===== src/rtl/acc_seq_ctrl.sv =====
// -----------------------------------------------------------------------------
// acc_seq_ctrl
//
// Program sequencer for the 4-bit accumulator datapath.
//
// A small instruction store (2**ADDR_W bytes) is written over the prog_* port
// while the sequencer is not running. A start pulse launches a
// fetch / decode / issue loop from pc = 0:
//   - NOP, JMP, JZ, JC and HLT are resolved locally in DECODE.
//   - ALU opcodes 0x1..0xB are handed to the datapath over op_valid/op_ready.
//
// Instruction word: [7:4] opcode, [3:0] immediate.
//
// Handshake: op_valid is high for every cycle the FSM sits in ISSUE.
// op_code/op_imm are stable while op_valid is high. A transfer happens on a
// rising clk edge where op_valid and op_ready are both high. op_valid drops on
// the following cycle. It also drops on a timeout, on stop and on rst.
//
// Ports
//   clk, rst       clock, synchronous active-high reset
//   prog_we/addr/  store write port (honoured only in IDLE/HALT/ERROR)
//   prog_data
//   start          1-cycle pulse: pc <= 0, retired <= 0, run
//   stop           abort to IDLE (wins over start)
//   acc_zero/carry datapath flags, sampled in DECODE by JZ/JC
//   op_ready       datapath accepts the issued op this cycle
//   op_valid/code/ op issue request and its payload
//   op_imm
//   pc             current program counter
//   busy/halted/   state-decoded status (FETCH|DECODE|ISSUE / HALT / ERROR)
//   error
//   retired        retired-instruction count, saturating at 255
// -----------------------------------------------------------------------------
module acc_seq_ctrl #(
  parameter int ADDR_W  = 4,
  parameter int TIMEOUT = 15
) (
  input  logic              clk,
  input  logic              rst,
  input  logic              prog_we,
  input  logic [ADDR_W-1:0] prog_addr,
  input  logic [7:0]        prog_data,
  input  logic              start,
  input  logic              stop,
  input  logic              acc_zero,
  input  logic              acc_carry,
  input  logic              op_ready,
  output logic              op_valid,
  output logic [3:0]        op_code,
  output logic [3:0]        op_imm,
  output logic [ADDR_W-1:0] pc,
  output logic              busy,
  output logic              halted,
  output logic              error,
  output logic [7:0]        retired
);

  localparam int DEPTH = 2 ** ADDR_W;

  // The wait counter only has to reach TIMEOUT-1.
  localparam int CNT_W = (TIMEOUT > 1) ? $clog2(TIMEOUT) : 1;
  localparam logic [CNT_W-1:0] WAIT_LAST = CNT_W'((TIMEOUT > 0) ? TIMEOUT - 1 : 0);

  localparam logic [3:0] OP_NOP = 4'h0;
  localparam logic [3:0] OP_JMP = 4'hC;
  localparam logic [3:0] OP_JZ  = 4'hD;
  localparam logic [3:0] OP_JC  = 4'hE;
  localparam logic [3:0] OP_HLT = 4'hF;

  typedef enum logic [2:0] {
    S_IDLE   = 3'd0,
    S_FETCH  = 3'd1,
    S_DECODE = 3'd2,
    S_ISSUE  = 3'd3,
    S_HALT   = 3'd4,
    S_ERROR  = 3'd5
  } state_t;

  // ---------------------------------------------------------------------------
  // Registers
  // ---------------------------------------------------------------------------
  state_t            r_state;
  logic [ADDR_W-1:0] r_pc;
  logic [7:0]        r_ir;
  logic [7:0]        r_retired;
  logic [CNT_W-1:0]  r_wait;
  logic [7:0]        r_store [DEPTH];

  // ---------------------------------------------------------------------------
  // Next-state wires
  // ---------------------------------------------------------------------------
  state_t            w_state_nxt;
  logic [ADDR_W-1:0] w_pc_nxt;
  logic [7:0]        w_ir_nxt;
  logic [CNT_W-1:0]  w_wait_nxt;
  logic              w_retire;
  logic              w_clr_retired;
  logic              w_store_we;
  logic [7:0]        w_retired_nxt;

  logic [3:0]        w_opc;
  logic [ADDR_W-1:0] w_pc_inc;
  logic [ADDR_W-1:0] w_target;
  logic              w_forwarded;

  assign w_opc       = r_ir[7:4];
  // PC arithmetic wraps naturally at ADDR_W bits.
  assign w_pc_inc    = r_pc + 1'b1;
  // Branch target: immediate truncated or zero-extended to the pc width.
  assign w_target    = ADDR_W'(r_ir[3:0]);
  assign w_forwarded = (w_opc != OP_NOP) && (w_opc < OP_JMP);

  // ---------------------------------------------------------------------------
  // FSM: next state and datapath controls
  // ---------------------------------------------------------------------------
  always_comb begin
    w_state_nxt   = r_state;
    w_pc_nxt      = r_pc;
    w_ir_nxt      = r_ir;
    w_wait_nxt    = r_wait;
    w_retire      = 1'b0;
    w_clr_retired = 1'b0;
    w_store_we    = 1'b0;

    unique case (r_state)
      S_IDLE, S_HALT, S_ERROR: begin
        // Store is writable whenever the sequencer is parked. A write and a
        // start in the same cycle both take effect; the fetch that follows
        // already sees the new word.
        w_store_we = prog_we;
        if (stop) begin
          w_state_nxt = S_IDLE;
        end else if (start) begin
          w_state_nxt   = S_FETCH;
          w_pc_nxt      = '0;
          w_clr_retired = 1'b1;
        end
      end

      S_FETCH: begin
        if (stop) begin
          w_state_nxt = S_IDLE;
        end else begin
          w_ir_nxt    = r_store[r_pc];
          w_state_nxt = S_DECODE;
        end
      end

      S_DECODE: begin
        if (stop) begin
          w_state_nxt = S_IDLE;
        end else if (w_forwarded) begin
          w_wait_nxt  = '0;
          w_state_nxt = S_ISSUE;
        end else begin
          w_retire = 1'b1;
          unique case (w_opc)
            OP_HLT: begin
              w_state_nxt = S_HALT;
            end
            OP_JMP: begin
              w_pc_nxt    = w_target;
              w_state_nxt = S_FETCH;
            end
            OP_JZ: begin
              w_pc_nxt    = acc_zero ? w_target : w_pc_inc;
              w_state_nxt = S_FETCH;
            end
            OP_JC: begin
              w_pc_nxt    = acc_carry ? w_target : w_pc_inc;
              w_state_nxt = S_FETCH;
            end
            default: begin
              // NOP
              w_pc_nxt    = w_pc_inc;
              w_state_nxt = S_FETCH;
            end
          endcase
        end
      end

      S_ISSUE: begin
        // stop wins over a coincident handshake: the op is not retired.
        if (stop) begin
          w_state_nxt = S_IDLE;
        end else if (op_ready) begin
          w_pc_nxt    = w_pc_inc;
          w_retire    = 1'b1;
          w_state_nxt = S_FETCH;
        end else if ((TIMEOUT != 0) && (r_wait == WAIT_LAST)) begin
          // op_valid has now been up for TIMEOUT cycles without op_ready.
          w_state_nxt = S_ERROR;
        end else if (TIMEOUT != 0) begin
          w_wait_nxt = r_wait + 1'b1;
        end
      end

      default: begin
        w_state_nxt = S_IDLE;
      end
    endcase
  end

  // Retired count: cleared on start, saturates at 255.
  always_comb begin
    w_retired_nxt = r_retired;
    if (w_clr_retired) begin
      w_retired_nxt = '0;
    end else if (w_retire && (r_retired != 8'hFF)) begin
      w_retired_nxt = r_retired + 8'd1;
    end
  end

  // ---------------------------------------------------------------------------
  // State register
  // ---------------------------------------------------------------------------
  always_ff @(posedge clk) begin
    if (rst) begin
      r_state   <= S_IDLE;
      r_pc      <= '0;
      r_ir      <= '0;
      r_retired <= '0;
      r_wait    <= '0;
    end else begin
      r_state   <= w_state_nxt;
      r_pc      <= w_pc_nxt;
      r_ir      <= w_ir_nxt;
      r_retired <= w_retired_nxt;
      r_wait    <= w_wait_nxt;
    end
  end

  // Instruction store: contents survive reset.
  always_ff @(posedge clk) begin
    if (!rst && w_store_we) begin
      r_store[prog_addr] <= prog_data;
    end
  end

  // ---------------------------------------------------------------------------
  // Outputs: decoded from registered state only
  // ---------------------------------------------------------------------------
  assign op_valid = (r_state == S_ISSUE);
  assign op_code  = op_valid ? r_ir[7:4] : 4'h0;
  assign op_imm   = op_valid ? r_ir[3:0] : 4'h0;
  assign pc       = r_pc;
  assign busy     = (r_state == S_FETCH) || (r_state == S_DECODE) || (r_state == S_ISSUE);
  assign halted   = (r_state == S_HALT);
  assign error    = (r_state == S_ERROR);
  assign retired  = r_retired;

endmodule


===== config.mk =====
export PLATFORM = asap7
export DESIGN_NAME = acc_seq_ctrl
export DESIGN_NICKNAME = d
export VERILOG_FILES = /design/src/rtl/acc_seq_ctrl.sv
export SDC_FILE = /design/constraint.sdc
export NUM_CORES = 1
export LEC_CHECK = 0
export BUFFER_PORTS_ARGS = -buffer_cell BUFx2_ASAP7_75t_R
export CAP_MARGIN = 20
export CORE_ASPECT_RATIO = 1.25
export CORE_MARGIN = 1
export CORE_UTILIZATION = 45
export CORNER = TC
export CTS_CLUSTER_SIZE = 40
export DETAILED_ROUTE_END_ITERATION = 7
export GPL_TIMING_DRIVEN = 0
export PLACE_DENSITY = 0.69
export SETUP_SLACK_MARGIN = 50.0
export SYNTH_ARGS = -nofsm -noshare
export SYNTH_HDL_FRONTEND = slang
export SYNTH_SLANG_ARGS = --single-unit

===== constraint.sdc =====
# times in ps, capacitances in fF
create_clock -name clk -period 300 [get_ports clk]
set_input_delay 15 -clock clk [delete_from_list [all_inputs] [get_ports clk]]
set_output_delay 15 -clock clk [all_outputs]
set_load 2 [all_outputs]

Word level (Yosys, flattened, before mapping)
Memories as Yosys holds them, arrays and structs flattened. A register that Yosys moved wholly into a read port is not among the register bits. Cells that the tools add are included.

Add/sub/neg operators: 3. Multipliers: 0. Div/mod/pow operators: 0. $lt $le $gt $ge: 1. Equal/unequal tests: 23. Shift-type cells: 0. Multiplexer cells: 39. Bitwise logic cells: 1. Reduce and logical (&&, ||, !) cells: 16.

Operators by type and width (number): $mux W4 (15); $mux W3 (8); $eq A4 B4 Y1 const B (5); $ne A2 B2 Y1 const B (10); $pmux W4 S4 (1); $pmux W3 S4 (1); $pmux W4 S3 (1); $mux W1 (10); $add A4 B1 Y4 const B (2); $add A8 B1 Y8 const B (1); $ne A8 B8 Y1 const B (1); $pmux W4 S2 (1); $reduce_and A8 Y1 (1); $eq A3 B2 Y1 const B (2); $eq A3 B3 Y1 const B (2); $reduce_and A6 Y1 (1); $lt A4 B4 Y1 const B (1); $ne A4 B3 Y1 const B (1); $reduce_and A2 Y1 (2); $reduce_bool A4 Y1 (1); $eq A3 B1 Y1 const B (1); $logic_and A1 B1 Y1 (3); $logic_not A3 Y1 (1); $ne A3 B3 Y1 const B (1); other kinds (9) (10).

Register bits after elaboration: 19. Bits in latches: 0. Memory bits (writable): 128. Memory bits (read-only): 0. Input port bits: 20. Logic and storage cells: 88. Memories kept: 1.

Memories: r_store (words 16, width 8, read ports 1, clocked after Yosys merged registers in 1, wr ports 1, RTL line 87) `logic [7:0] r_store [DEPTH];`.

Depth between registers and ports, before layout
Gate-level depths: netlist of run 1.

Depth in word-level cells: 6. Gate-level depth with buffers: 9. Mapped depth without buffers: 6.

Least setup slack after synthesis of run 1
OpenSTA, ideal clock, no wires.

Path type: register -> register. Start point: reg r_state[0]. End point: mem r_store[15][5]. Arrival time: 253.9 ps. Required time: 282.0 ps. Setup slack: 28.1 ps. Stages on the path, launching flop included: 10. Clock period less this slack: 271.9 ps. Path through: DFFHQNx1 > BUFx6f > INVx6 > AO211x2 > BUFx6f > OR4x1 > BUFx6f > BUFx12f > NAND2x1 > OA21x2.

Longest elaborated chain between the ends: 6. Elaborated cells between the ends (all ways): 8. Those cells by class: eq/ne: 2; mux: 3; reduce/logical: 3.

RTL lines: from (decl) (RTL line 82) `state_t r_state;`; from (signal assigned) (RTL line 225) `r_state <= w_state_nxt;`; $eq A3 B3 Y1 / $logic_not A3 Y1 (equally long branches) (RTL line 125) `unique case (r_state)`; $reduce_or A3 Y1 * (RTL line 125); $mux W1 * (RTL line 125); $logic_and A1 B1 Y1 * (RTL line 235) `if (!rst && w_store_we) begin`; $mux W1 * (RTL line 235); $mux W1 (not written as such) * (RTL line 236) `r_store[prog_addr] <= prog_data;`; to (decl) (RTL line 87).

Every way passes the cells marked *; elsewhere a longest branch is shown, timed or not.

Final worst setup path of run 1
Start point: reg r_state[1]. End point: mem r_store[0][6].

The elaborated chain is that of the path after synthesis.

==> results of run 1 <==
metal layers:
metal	wire length [um]	vias up
M1	-	3355
M2	1040	4671
M6	0	0
M4	187	36
M5	41	0
M3	1450	397
M7	0	-
worst paths after layout:
check	to	slack, ps
setup / recovery	r_store[0][6]	-1
hold reg to reg	r_store[2][4]	65
hold / removal	r_store[11][3]	2
setup reg to reg	r_store[0][6]	-1
final cells by class:
type,count,area [um^2]
Fill cell,1225,103
Multi-Input combinational cell,608,65.9
Sequential cell,155,45.2
Timing Repair Buffer,156,18.3
Buffer,75,10.3
Clock buffer,28,4.96
Tap cell,132,3.85
Inverter,46,2.30
Clock inverter,3,0.219
flip-flops by register name (all words and copies together), names as in the netlist:
signal and flops:
r_ir 8, r_store 128, r_state 3, r_wait 4, retired 8, pc 4
placed cells by master (no fill, tap or decap), drive strengths merged, types with 2 or more instances in the layout:
cell / netlist / final
BUF: 75 / 259
DFFHQN: 155 / 155
NAND2: 154 / 154
OA21: 136 / 136
AO21: 63 / 63
AND2: 61 / 61
INV: 46 / 49
NOR2: 37 / 37
AND3: 28 / 28
OR3: 23 / 23
OA211: 20 / 20
AOI22: 19 / 19
OR4: 18 / 18
AO221: 9 / 9
OR5: 8 / 8
AOI21: 5 / 5
AO32: 5 / 5
AO211: 4 / 4
OR2: 4 / 4
AND4: 3 / 3
OAI21: 3 / 3
AO22: 3 / 3
AOI211: 2 / 2
what timing repair did:
| item | CTS | global route |
|---|---|---|
| setup buffers | 32 | 35 |
| gates resized for setup | 113 | 122 |
| pin swaps | 25 | 34 |
| gates cloned | 13 | 6 |
| hold buffers | 27 | 3 |
| hold endpoints to repair | 61 | 18 |
| endpoints found under the setup margin | 163 | 169 |
synth_stat cells:
library cell,count
BUFx12f,10
AO31x2,1
AO221x1,9
AND3x1,28
OR2x2,4
OR4x1,18
NOR2x1,37
INVx2,2
OA21x2,136
AND4x1,3
BUFx6f,12
INVx6,1
NAND2x1,154
OAI21x1,3
BUFx4f,4
XNOR2x2,1
DFFHQNx1,155
AO211x2,4
AOI211x1,2
AND2x2,61
INVx1,43
AOI22x1,19
AO21x1,63
OR5x1,8
OA211x2,20
AO22x1,3
BUFx3,11
OR3x1,23
XOR2x2,1
BUFx2,38
AO32x1,5
AOI21x1,5
power by group through the flow:
stage | registers [mW] | logic (mW) | clock network [mW]
after CTS | 0.864 | 0.386 | 0.566
after detailed placement | 0.874 | 0.363 | 0
after floorplan | 0.866 | 0.330 | 0
after global placement | 0.874 | 0.361 | 0
final | 0.881 | 0.413 | 0.565
after global routing | 0.886 | 0.429 | 0.585
cell families (layout without fill, tap and decap cells):
family | count (synthesis) | count (layout) | share of synthesized area [%]
AO/OA/AOI/OAI | 270 | 270 | 25.3
XOR/XNOR | 2 | 2 | 0.278
buffers and inverters | 121 | 308 | 9.26
flip-flops | 155 | 155 | 39.2
AND/OR/NAND/NOR | 336 | 336 | 25.9
metrics by stage:
| step | cells | TNS [ps] | cell area (um^2) | utilization [%] | total power [mW] |
|---|---|---|---|---|---|
| floorplan | 884 | 0 | 117 | - | 1.20 |
| global placement | 1056 | -4.50 | 124 | 48.7 | 1.23 |
| detailed placement | 1056 | -5.15 | 124 | 48.7 | 1.24 |
| CTS | 1159 | 0 | 141 | 55.3 | 1.82 |
| global route | 1203 | -99.7 | 151 | 59.5 | 1.90 |
| finish | 1203 | -1.16 | 151 | 59.5 | 1.86 |
worst min-delay path: stages:
cell,delay [ps]
BUFx2,15
BUFx2,20
BUFx2,26
OA21x2,26
==> results by group, run 1 <==
Global routing
  • Vias in the first global route: 7481
  • Largest net degree at the start of global routing: 17
  • Global-route wire length before repair: 4030 um
  • M3 Use GR: 21.4%
  • Busiest grt layer: M2
  • GRT overflow: 0
  • GRT Overall Usage: 10.1%
  • M2 usage: 22.9%
  • M4 GRT Util: 2.16%

Route
  • Via count: 8459
  • DRC: 0
  • Initial DRC Count: 131
  • Antenna violation net count after detailed routing: 0
  • DR WL/cell: 2.26 um
  • WL final: 2720 um
  • Via density: 7.03
  • Drt first pass iters: 4

Worst hold path
  • Hold Crit Class: input port to register
  • WHS Path Cells: 4
  • Hold_sp: prog_data[3]

STA
  • Worst Tran Pin Value: 70.0 ps
  • Hold Fails Final Rpt: 0
  • Slew Viols, Final: 0
  • FMAX: 3320 MHz
  • Final period utilization: 100%
  • Minimum clock period: 301 ps
  • Unrepaired setup endpoints after global routing: true
  • Final Hold Slack: 2.43 ps
  • Final worst setup slack: -1.16 ps
  • Clk_skew: 5.48 ps
  • Rel. slew slack: 78.1%
  • # setup viols final: 1

Power
  • Worst VDD drop: 4.38 mV
  • Clock power share: 30.4%
  • Comb power frac: 22.2%
  • Power per cell area: 12300 mW/mm^2
  • Pint: 1.39 mW
  • Switching power: 0.473 mW
  • Sw Ratio: 25.4%
  • Register share of total power: 47.4%
  • Lkg Pwr: 181 nW

Die
  • Cell row count: 66
  • Die W: 16.3 um
  • Starting Density: 45.4%
  • Total core area: 254 um^2
  • Area of the die: 325 um^2
  • Die Height: 19.9 um
  • # IOs: 44

Cells and area
  • Fraction of layout cells with a size suffix above 1: 56.6%
  • ANT cells: 0
  • Layout Nets: 1079
  • Layout area overhead: 30.9%

Critical path
  • Slowest cell on crit path: DFFHQNx1
  • CP cell instances: BUFx3 > NAND2x1 > AO211x2 > BUFx6f > OR5x1 > BUFx6f > BUFx12f > NAND2x2 > OA21x2
  • RR Startpoint: r_state[1]
  • Worst reg-to-reg path cell count: 9
  • Critical Path AT: 372 ps
  • CP endpoint kind: register
  • Worst Path Buf+Inv: 4
  • CP startpoint: r_state[1]
  • Type of origin of the critical path: register
  • Critical path required time: 371 ps
  • Setup CP Type: register to register
  • CP peak stage delay: 58 ps
  • Crit path top cell by count: BUFx6f
  • Worst-path fanout max: 6
  • Critical path depth in cells: 9
  • Delay-heaviest family, CP: buffers and inverters

Clock network
  • CTS tree: done
  • H-tree levels: 4
  • Inserted Clock Buffers: 17
  • Max Buffers Root-to-Sink: 2
  • Worst-Skew Late Latency: 86 ps
  • Sink Count: 155
  • Clock root buffer: BUFx4
  • Worst-path clk slew: 16 ps

Place
  • GP Congestion: 0.568
  • Port bufs: 40
  • Place WS: -2.82 ps
  • Final HPWL DP: 1780 um

Logic synthesis
  • Mean post-synth cell area: 0.131 um^2
  • Synth cell types: 32
  • Yosys warning total: 1
  • Yosys reg bits: 155
  • Synth area leader: DFFHQNx1
  • Sequential area share after synthesis: 39.2%
  • Syn Nets: 904
  • Post-synth top area share: 39.2%
  • Syn Std Cell Area: 115 um^2
  • Synthesized instance count: 884
  • Leading post-synthesis cells by cell area: DFFHQNx1, OA21x2, NAND2x1

Outcome
  • Status: finished, violations left
  • Failing checks: setup timing

Run
  • Max_cap viols: 0
Note: power is estimated with default switching activity, not from simulation.
==> run 2, diff against run 1 <==
clock period = 280 ps   (was 300 ps; I/O delays follow)
==> results by group, run 2 (synthesized netlist as in run 1, its figures left out) <==
Global routing
  • GRT Overall Usage: 10.4% (+0.29 points)
  • GRT overflow: 0 (unchanged)
  • Largest net degree at the start of global routing: 17 (unchanged)
  • Vias in the first global route: 7823 (+4.6%)
  • Global-route wire length before repair: 4160 um (+3.2%)

Critical path
  • Setup CP Type: register to register
  • CP endpoint kind: register
  • Type of origin of the critical path: register
  • Worst Path Buf+Inv: 4 (unchanged)
  • Worst-path fanout max: 8 (+2)
  • Critical Path AT: 375 ps (+3 ps)
  • Critical path required time: 352 ps (-19 ps)
  • CP cell instances: BUFx3 > NAND2x1 > AO211x2 > BUFx6f > OR4x1 > BUFx6f > BUFx12f > NAND2x1 > OA21x2
  • Slowest cell on crit path: DFFHQNx1
  • Delay-heaviest family, CP: buffers and inverters
  • CP peak stage delay: 61 ps (+2 ps)

Power
  • Pint: 1.50 mW (+8.3%)
  • Worst VDD drop: 5.08 mV (+16%)
  • Clock power share: 31.1% (+0.7 points)
  • Comb power frac: 22.0% (-0.2 points)
  • Lkg Pwr: 181 nW (-0.16%)
  • Switching power: 0.502 mW (+6.1%)
  • Power per cell area: 13300 mW/mm^2 (+8.0%)
  • Register share of total power: 46.9% (-0.5 points)
  • Sw Ratio: 25.1% (-0.39 points)

Place
  • GP Congestion: 0.543 (-4.4%)
  • Dpl cell area: 124 um^2 (+0.36%)
  • Place WS: -20.2 ps (-17.3 ps)
  • Final HPWL DP: 1810 um (+1.8%)
  • Port bufs: 40 (unchanged)
  • Dpl cells: 1056 (unchanged)

Die
  • Total core area: 254 um^2 (unchanged)
  • Die Height: 19.9 um (unchanged)
  • Cell row count: 66 (unchanged)
  • # IOs: 44 (unchanged)
  • Area of the die: 325 um^2 (unchanged)
  • Die W: 16.3 um (unchanged)
  • Starting Density: 45.4% (unchanged)

Clock network
  • Max Buffers Root-to-Sink: 2 (unchanged)
  • Sink Count: 155 (unchanged)
  • CTS tree: done
  • Worst-path clk slew: 15 ps (about the same)
  • H-tree levels: 4 (unchanged)
  • Clock root buffer: BUFx4
  • Worst-Skew Late Latency: 87 ps (about the same)
  • Inserted Clock Buffers: 17 (unchanged)

Cells and area
  • Commonest non-fill, non-tap cells in the layout: DFFHQNx1, OA21x2, BUFx6f, BUFx2, NAND2x2
  • Layout area overhead: 30.7%
  • ANT cells: 0 (unchanged)
  • Leading registers by flop count: r_store x128, r_ir x8, retired x8
  • Layout Nets: 1086 (+0.65%)
  • Max FFs per register: 128 (unchanged)
  • Design area: 151 um^2 (-0.20%)
  • Biggest register: r_store
  • Finished Layout Cells: 1209 (+0.50%)
  • Fraction of layout cells with a size suffix above 1: 56.2% (-0.41 points)
  • Most common cell after layout, fill and taps aside: DFFHQNx1

Outcome
  • Status: finished, violations left
  • Failing checks: setup timing

STA
  • Rel. slew slack: 78.8% (+0.70 points)
  • Final worst setup slack: -22.7 ps (-21.5 ps)
  • Final period utilization: 108% (+7.7 points)
  • Clk_skew: 6.89 ps (+1.40 ps)
  • # setup viols final: 106 (+105)
  • Final Hold Slack: 3.51 ps (+1.08 ps)
  • Worst Tran Pin Value: 67.8 ps (-2.23 ps)
  • Hold Fails Final Rpt: 0 (unchanged)
  • Setup total negative slack: -1307 ps (-1306 ps)
  • FMAX: 3300 MHz (-0.51%)
  • Slew Viols, Final: 0 (unchanged)
  • Unrepaired setup endpoints after global routing: true
  • Minimum clock period: 303 ps (+1.54 ps)

Route
  • Via count: 8522 (+0.74%)
  • DRC: 0 (unchanged)
  • Antenna violation net count after detailed routing: 0 (unchanged)
  • Initial DRC Count: 115 (-12%)
  • WL final: 2760 um (+1.5%)
  • Drt first pass iters: 3 (-1)
  • DR WL/cell: 2.28 um (+1.0%)
  • Via density: 7.05 (+0.24%)

Run
  • Max_cap viols: 0 (unchanged)

Worst hold path
  • Hold Crit Class: input port to register
[run 2: metal layers]
| metal | vias to the layer above | wire (um) | track usage, % | part of all wire [%] |
|---|---|---|---|---|
| M1 | 3368 | - | - | - |
| M2 | 4745 | 1040 | 22.9 | 38 |
| M3 | 374 | 1460 | 22.8 | 53 |
| M4 | 35 | 219 | 2.35 | 7.9 |
| M5 | 0 | 38 | 2.02 | 1.4 |
| M6 | 0 | 0 | 0 | 0 |
| M7 | - | 0 | 0 | 0 |
[run 2: stage by stage]
step	total power, mW	utilization (%)
after floorplan	1.28	-
after global placement	1.32	48.9
after detailed placement	1.33	48.9
after CTS	1.97	57.0
after global routing	2.05	59.3
final	2.00	59.3
[run 2: path summary, 6_finish.rpt]
check	from	to	slack, ps	depth (start not counted)
worst max-delay path	r_state[1]	r_store[10][7]	-23	9
worst min-delay path	prog_data[2]	r_store[12][2]	4	4
worst max register to register	r_state[1]	r_store[10][7]	-23	9
worst min register to register	r_store[4][1]	r_store[4][1]	65	2
[run 2: worst reg2reg max path, stage by stage (launching register included)]
cell      delay [ps]
DFFHQNx1          61
BUFx3             25
NAND2x1           10
AO211x2           36
BUFx6f            33
OR4x1             41
BUFx6f            24
BUFx12f           27
NAND2x1           12
OA21x2            22
[run 2: final cells by class]
| cell class | instances | area, um^2 |
|---|---|---|
| Fill cell | 1310 | 103 |
| Multi-Input combinational cell | 608 | 65.2 |
| Sequential cell | 155 | 45.3 |
| Timing Repair Buffer | 163 | 18.1 |
| Buffer | 75 | 10.6 |
| Clock buffer | 27 | 5.12 |
| Tap cell | 132 | 3.85 |
| Inverter | 46 | 2.38 |
| Clock inverter | 3 | 0.219 |
[run 2: power by group through the flow]
stage | registers (mW) | clock network (mW) | logic, mW
after global placement | 0.937 | 0 | 0.388
after floorplan | 0.929 | 0 | 0.355
after detailed placement | 0.937 | 0 | 0.391
after CTS | 0.926 | 0.624 | 0.418
after global routing | 0.945 | 0.643 | 0.458
final | 0.940 | 0.623 | 0.440
[run 2: repair_timing]
action,CTS,global route
hold buffers,29,0
pin swaps,37,36
gates cloned,19,1
endpoints found under the setup margin,170,170
gates resized for setup,148,65
setup buffers,54,20
hold endpoints to repair,65,0
==> run 3, diff against run 2 <==
TNS_END_PERCENT = 5   (was default)
==> results by group, run 3 (synthesized netlist as in run 1, its figures left out) <==
Die
  • Starting Density: 45.4% (unchanged)
  • Die Height: 19.9 um (unchanged)
  • Total core area: 254 um^2 (unchanged)
  • # IOs: 44 (unchanged)
  • Die W: 16.3 um (unchanged)
  • Cell row count: 66 (unchanged)
  • Area of the die: 325 um^2 (unchanged)

Critical path
  • Worst-path fanout max: 8 (unchanged)
  • CP peak stage delay: 59 ps (about the same)
  • CP endpoint kind: register
  • Internal reg-to-reg setup slack: -17 ps (+5 ps)
  • Critical path depth in cells: 9 (unchanged)
  • Critical path required time: 351 ps (about the same)
  • CP startpoint: r_state[1]
  • Slowest cell on crit path: DFFHQNx1
  • Reg2reg end: r_store[4][6]
  • Critical Path AT: 369 ps (-6 ps)
  • CP cell instances: BUFx3 > NAND2x1 > AO211x2 > BUFx6f > OR4x1 > BUFx6f > BUFx12f > NAND2x2 > OA21x2
  • Type of origin of the critical path: register
  • Setup CP Type: register to register
  • RR Startpoint: r_state[1]
  • Worst Path Buf+Inv: 4 (unchanged)
  • Worst reg-to-reg path cell count: 9 (unchanged)
  • Crit path top cell by count: BUFx6f
  • Delay-heaviest family, CP: buffers and inverters

STA
  • FMAX: 3360 MHz (+1.8%)
  • Slew Viols, Final: 0 (unchanged)
  • Clk_skew: 7.32 ps (+0.432 ps)
  • Rel. slew slack: 77.7% (-1.1 points)
  • Minimum clock period: 297 ps (-5.33 ps)
  • Final period utilization: 106% (-1.9 points)
  • Unrepaired setup endpoints after global routing: true
  • # setup viols final: 69 (-35%)
  • Final Hold Slack: 3.20 ps (-0.310 ps)
  • Hold Fails Final Rpt: 0 (unchanged)
  • Final worst setup slack: -17.4 ps (+5.33 ps)
  • Setup total negative slack: -651 ps (+656 ps)
  • Worst Tran Pin Value: 71.3 ps (+3.47 ps)

Clock network
  • Clock root buffer: BUFx4
  • Worst-Skew Late Latency: 88 ps (about the same)
  • H-tree levels: 4 (unchanged)
  • Max Buffers Root-to-Sink: 2 (unchanged)
  • Worst-path clk slew: 16 ps (about the same)
  • Inserted Clock Buffers: 17 (unchanged)
  • CTS tree: done
  • Sink Count: 155 (unchanged)

Route
  • Initial DRC Count: 89 (-23%)
  • Drt first pass iters: 4 (+1)
  • Via count: 8211 (-3.6%)
  • Antenna violation net count after detailed routing: 0 (unchanged)
  • Via density: 7.16 (+1.6%)
  • WL final: 2630 um (-4.7%)
  • DRC: 0 (unchanged)
  • DR WL/cell: 2.29 um (+0.49%)

Global routing
  • Largest net degree at the start of global routing: 17 (unchanged)
  • M4 GRT Util: 2.49% (+0.15 points)
  • GRT Overall Usage: 9.97% (-0.40 points)
  • Busiest grt layer: M2
  • GRT overflow: 0 (unchanged)
  • M2 usage: 21.9% (-0.94 points)
  • Global-route wire length before repair: 3960 um (-4.6%)
  • Vias in the first global route: 7415 (-5.2%)
  • M3 Use GR: 21.7% (-1.0 points)

Power
  • Worst VDD drop: 4.87 mV (-4.3%)
  • Tot Pwr: 1.94 mW (-3.1%)
  • Lkg Pwr: 151 nW (-16%)
  • Power per cell area: 14100 mW/mm^2 (+6.2%)

Cells and area
  • ANT cells: 0 (unchanged)
  • Most common cell after layout, fill and taps aside: DFFHQNx1
  • Final core occ: 54.1% (-5.2 points)
  • FILL cells: 1280 (-2.3%)
  • Finished Layout Cells: 1146 (-5.2%)
  • Commonest non-fill, non-tap cells in the layout: DFFHQNx1, OA21x2, NAND2x1, BUFx2, AO21x1
  • Register area: 45.2 um^2 (-0.13%)
  • Design area: 138 um^2 (-8.7%)
  • Fraction of layout cells with a size suffix above 1: 45.8% (-10 points)
  • Biggest register: r_store
  • Leading registers by flop count: r_store x128, r_ir x8, retired x8
  • Layout Nets: 1024 (-5.7%)
  • Max FFs per register: 128 (unchanged)
  • Area of the multi-input gates: 61.1 um^2 (-6.3%)
  • Layout area overhead: 19.2%

Place
  • Place WS: -25.9 ps (-5.70 ps)
  • Dpl cells: 1056 (unchanged)
  • Final HPWL DP: 1830 um (+0.72%)
  • Dpl cell area: 122 um^2 (-1.6%)
  • GP Congestion: 0.570 (+5.0%)
  • Port bufs: 40 (unchanged)

Outcome
  • Status: finished, violations left
  • Failing checks: setup timing

Worst hold path
  • Hold Path End: r_store[13][1]
  • WHS Path Cells: 4 (unchanged)
  • Hold_sp: prog_data[1]
  • Hold Crit Class: input port to register

Run
  • Max_cap viols: 0 (unchanged)
==> run 3: cell types whose count changed in the layout (fill, tap and decap cells not counted), sizes merged <==
cell	previous run	this run
INV	49	50
BUF	265	201
==> run 3: timing repair <==
action | 4_1_cts | 5_1_grt
pin swaps | 26 | 22
setup buffers | 13 | 14
gates resized for setup | 95 | 28
setup endpoints to repair | 170 | 170
cloned | 3 | 1
endpoints found under the hold margin | 62 | 17
hold buffers | 26 | 4
==> run 3: final cells by class <==
type	instances	area share, %
tap	132	2.80
clock buffer	25	3.52
buffer	75	7.81
sequential	155	32.9
timing repair buffer	101	6.69
inverter	46	1.71
multi-input combinational	608	44.4
clock inverter	4	0.212
==> run 3: where the power goes <==
part	switching [mW]	total, mW	internal (mW)
Sequential	0.0821	0.920	0.838
Clock	0.249	0.606	0.358
Combinational	0.151	0.413	0.262
Total	0.482	1.94	1.46
==> run 3: worst register-to-register path: stages, from the launching register on <==
cell      delay, ps
DFFHQNx1         59
BUFx3            25
NAND2x1          10
AO211x2          34
BUFx6f           27
OR4x1            42
BUFx6f           29
BUFx12f          25
NAND2x2           9
OA21x2           22
==> run 3: metal layers <==
| metal | share of wire, % | routed length (um) | up-vias |
|---|---|---|---|
| M7 | 0 | 0 | - |
| M6 | 0 | 0 | 0 |
| M5 | 1.3 | 33 | 0 |
| M4 | 8.3 | 219 | 41 |
| M3 | 52 | 1370 | 383 |
| M2 | 38 | 1000 | 4544 |
| M1 | - | - | 3243 |
==> run 3: worst max path at each step <==
stage,endpoint,slack (ps)
6_report,r_store[4][6],-17
2_1_floorplan,r_store[8][7],9
3_3_place_gp,r_store[4][6],-27
4_1_cts,op_code[0],-16
3_5_place_dp,r_store[4][5],-26
5_1_grt,op_code[0],-27
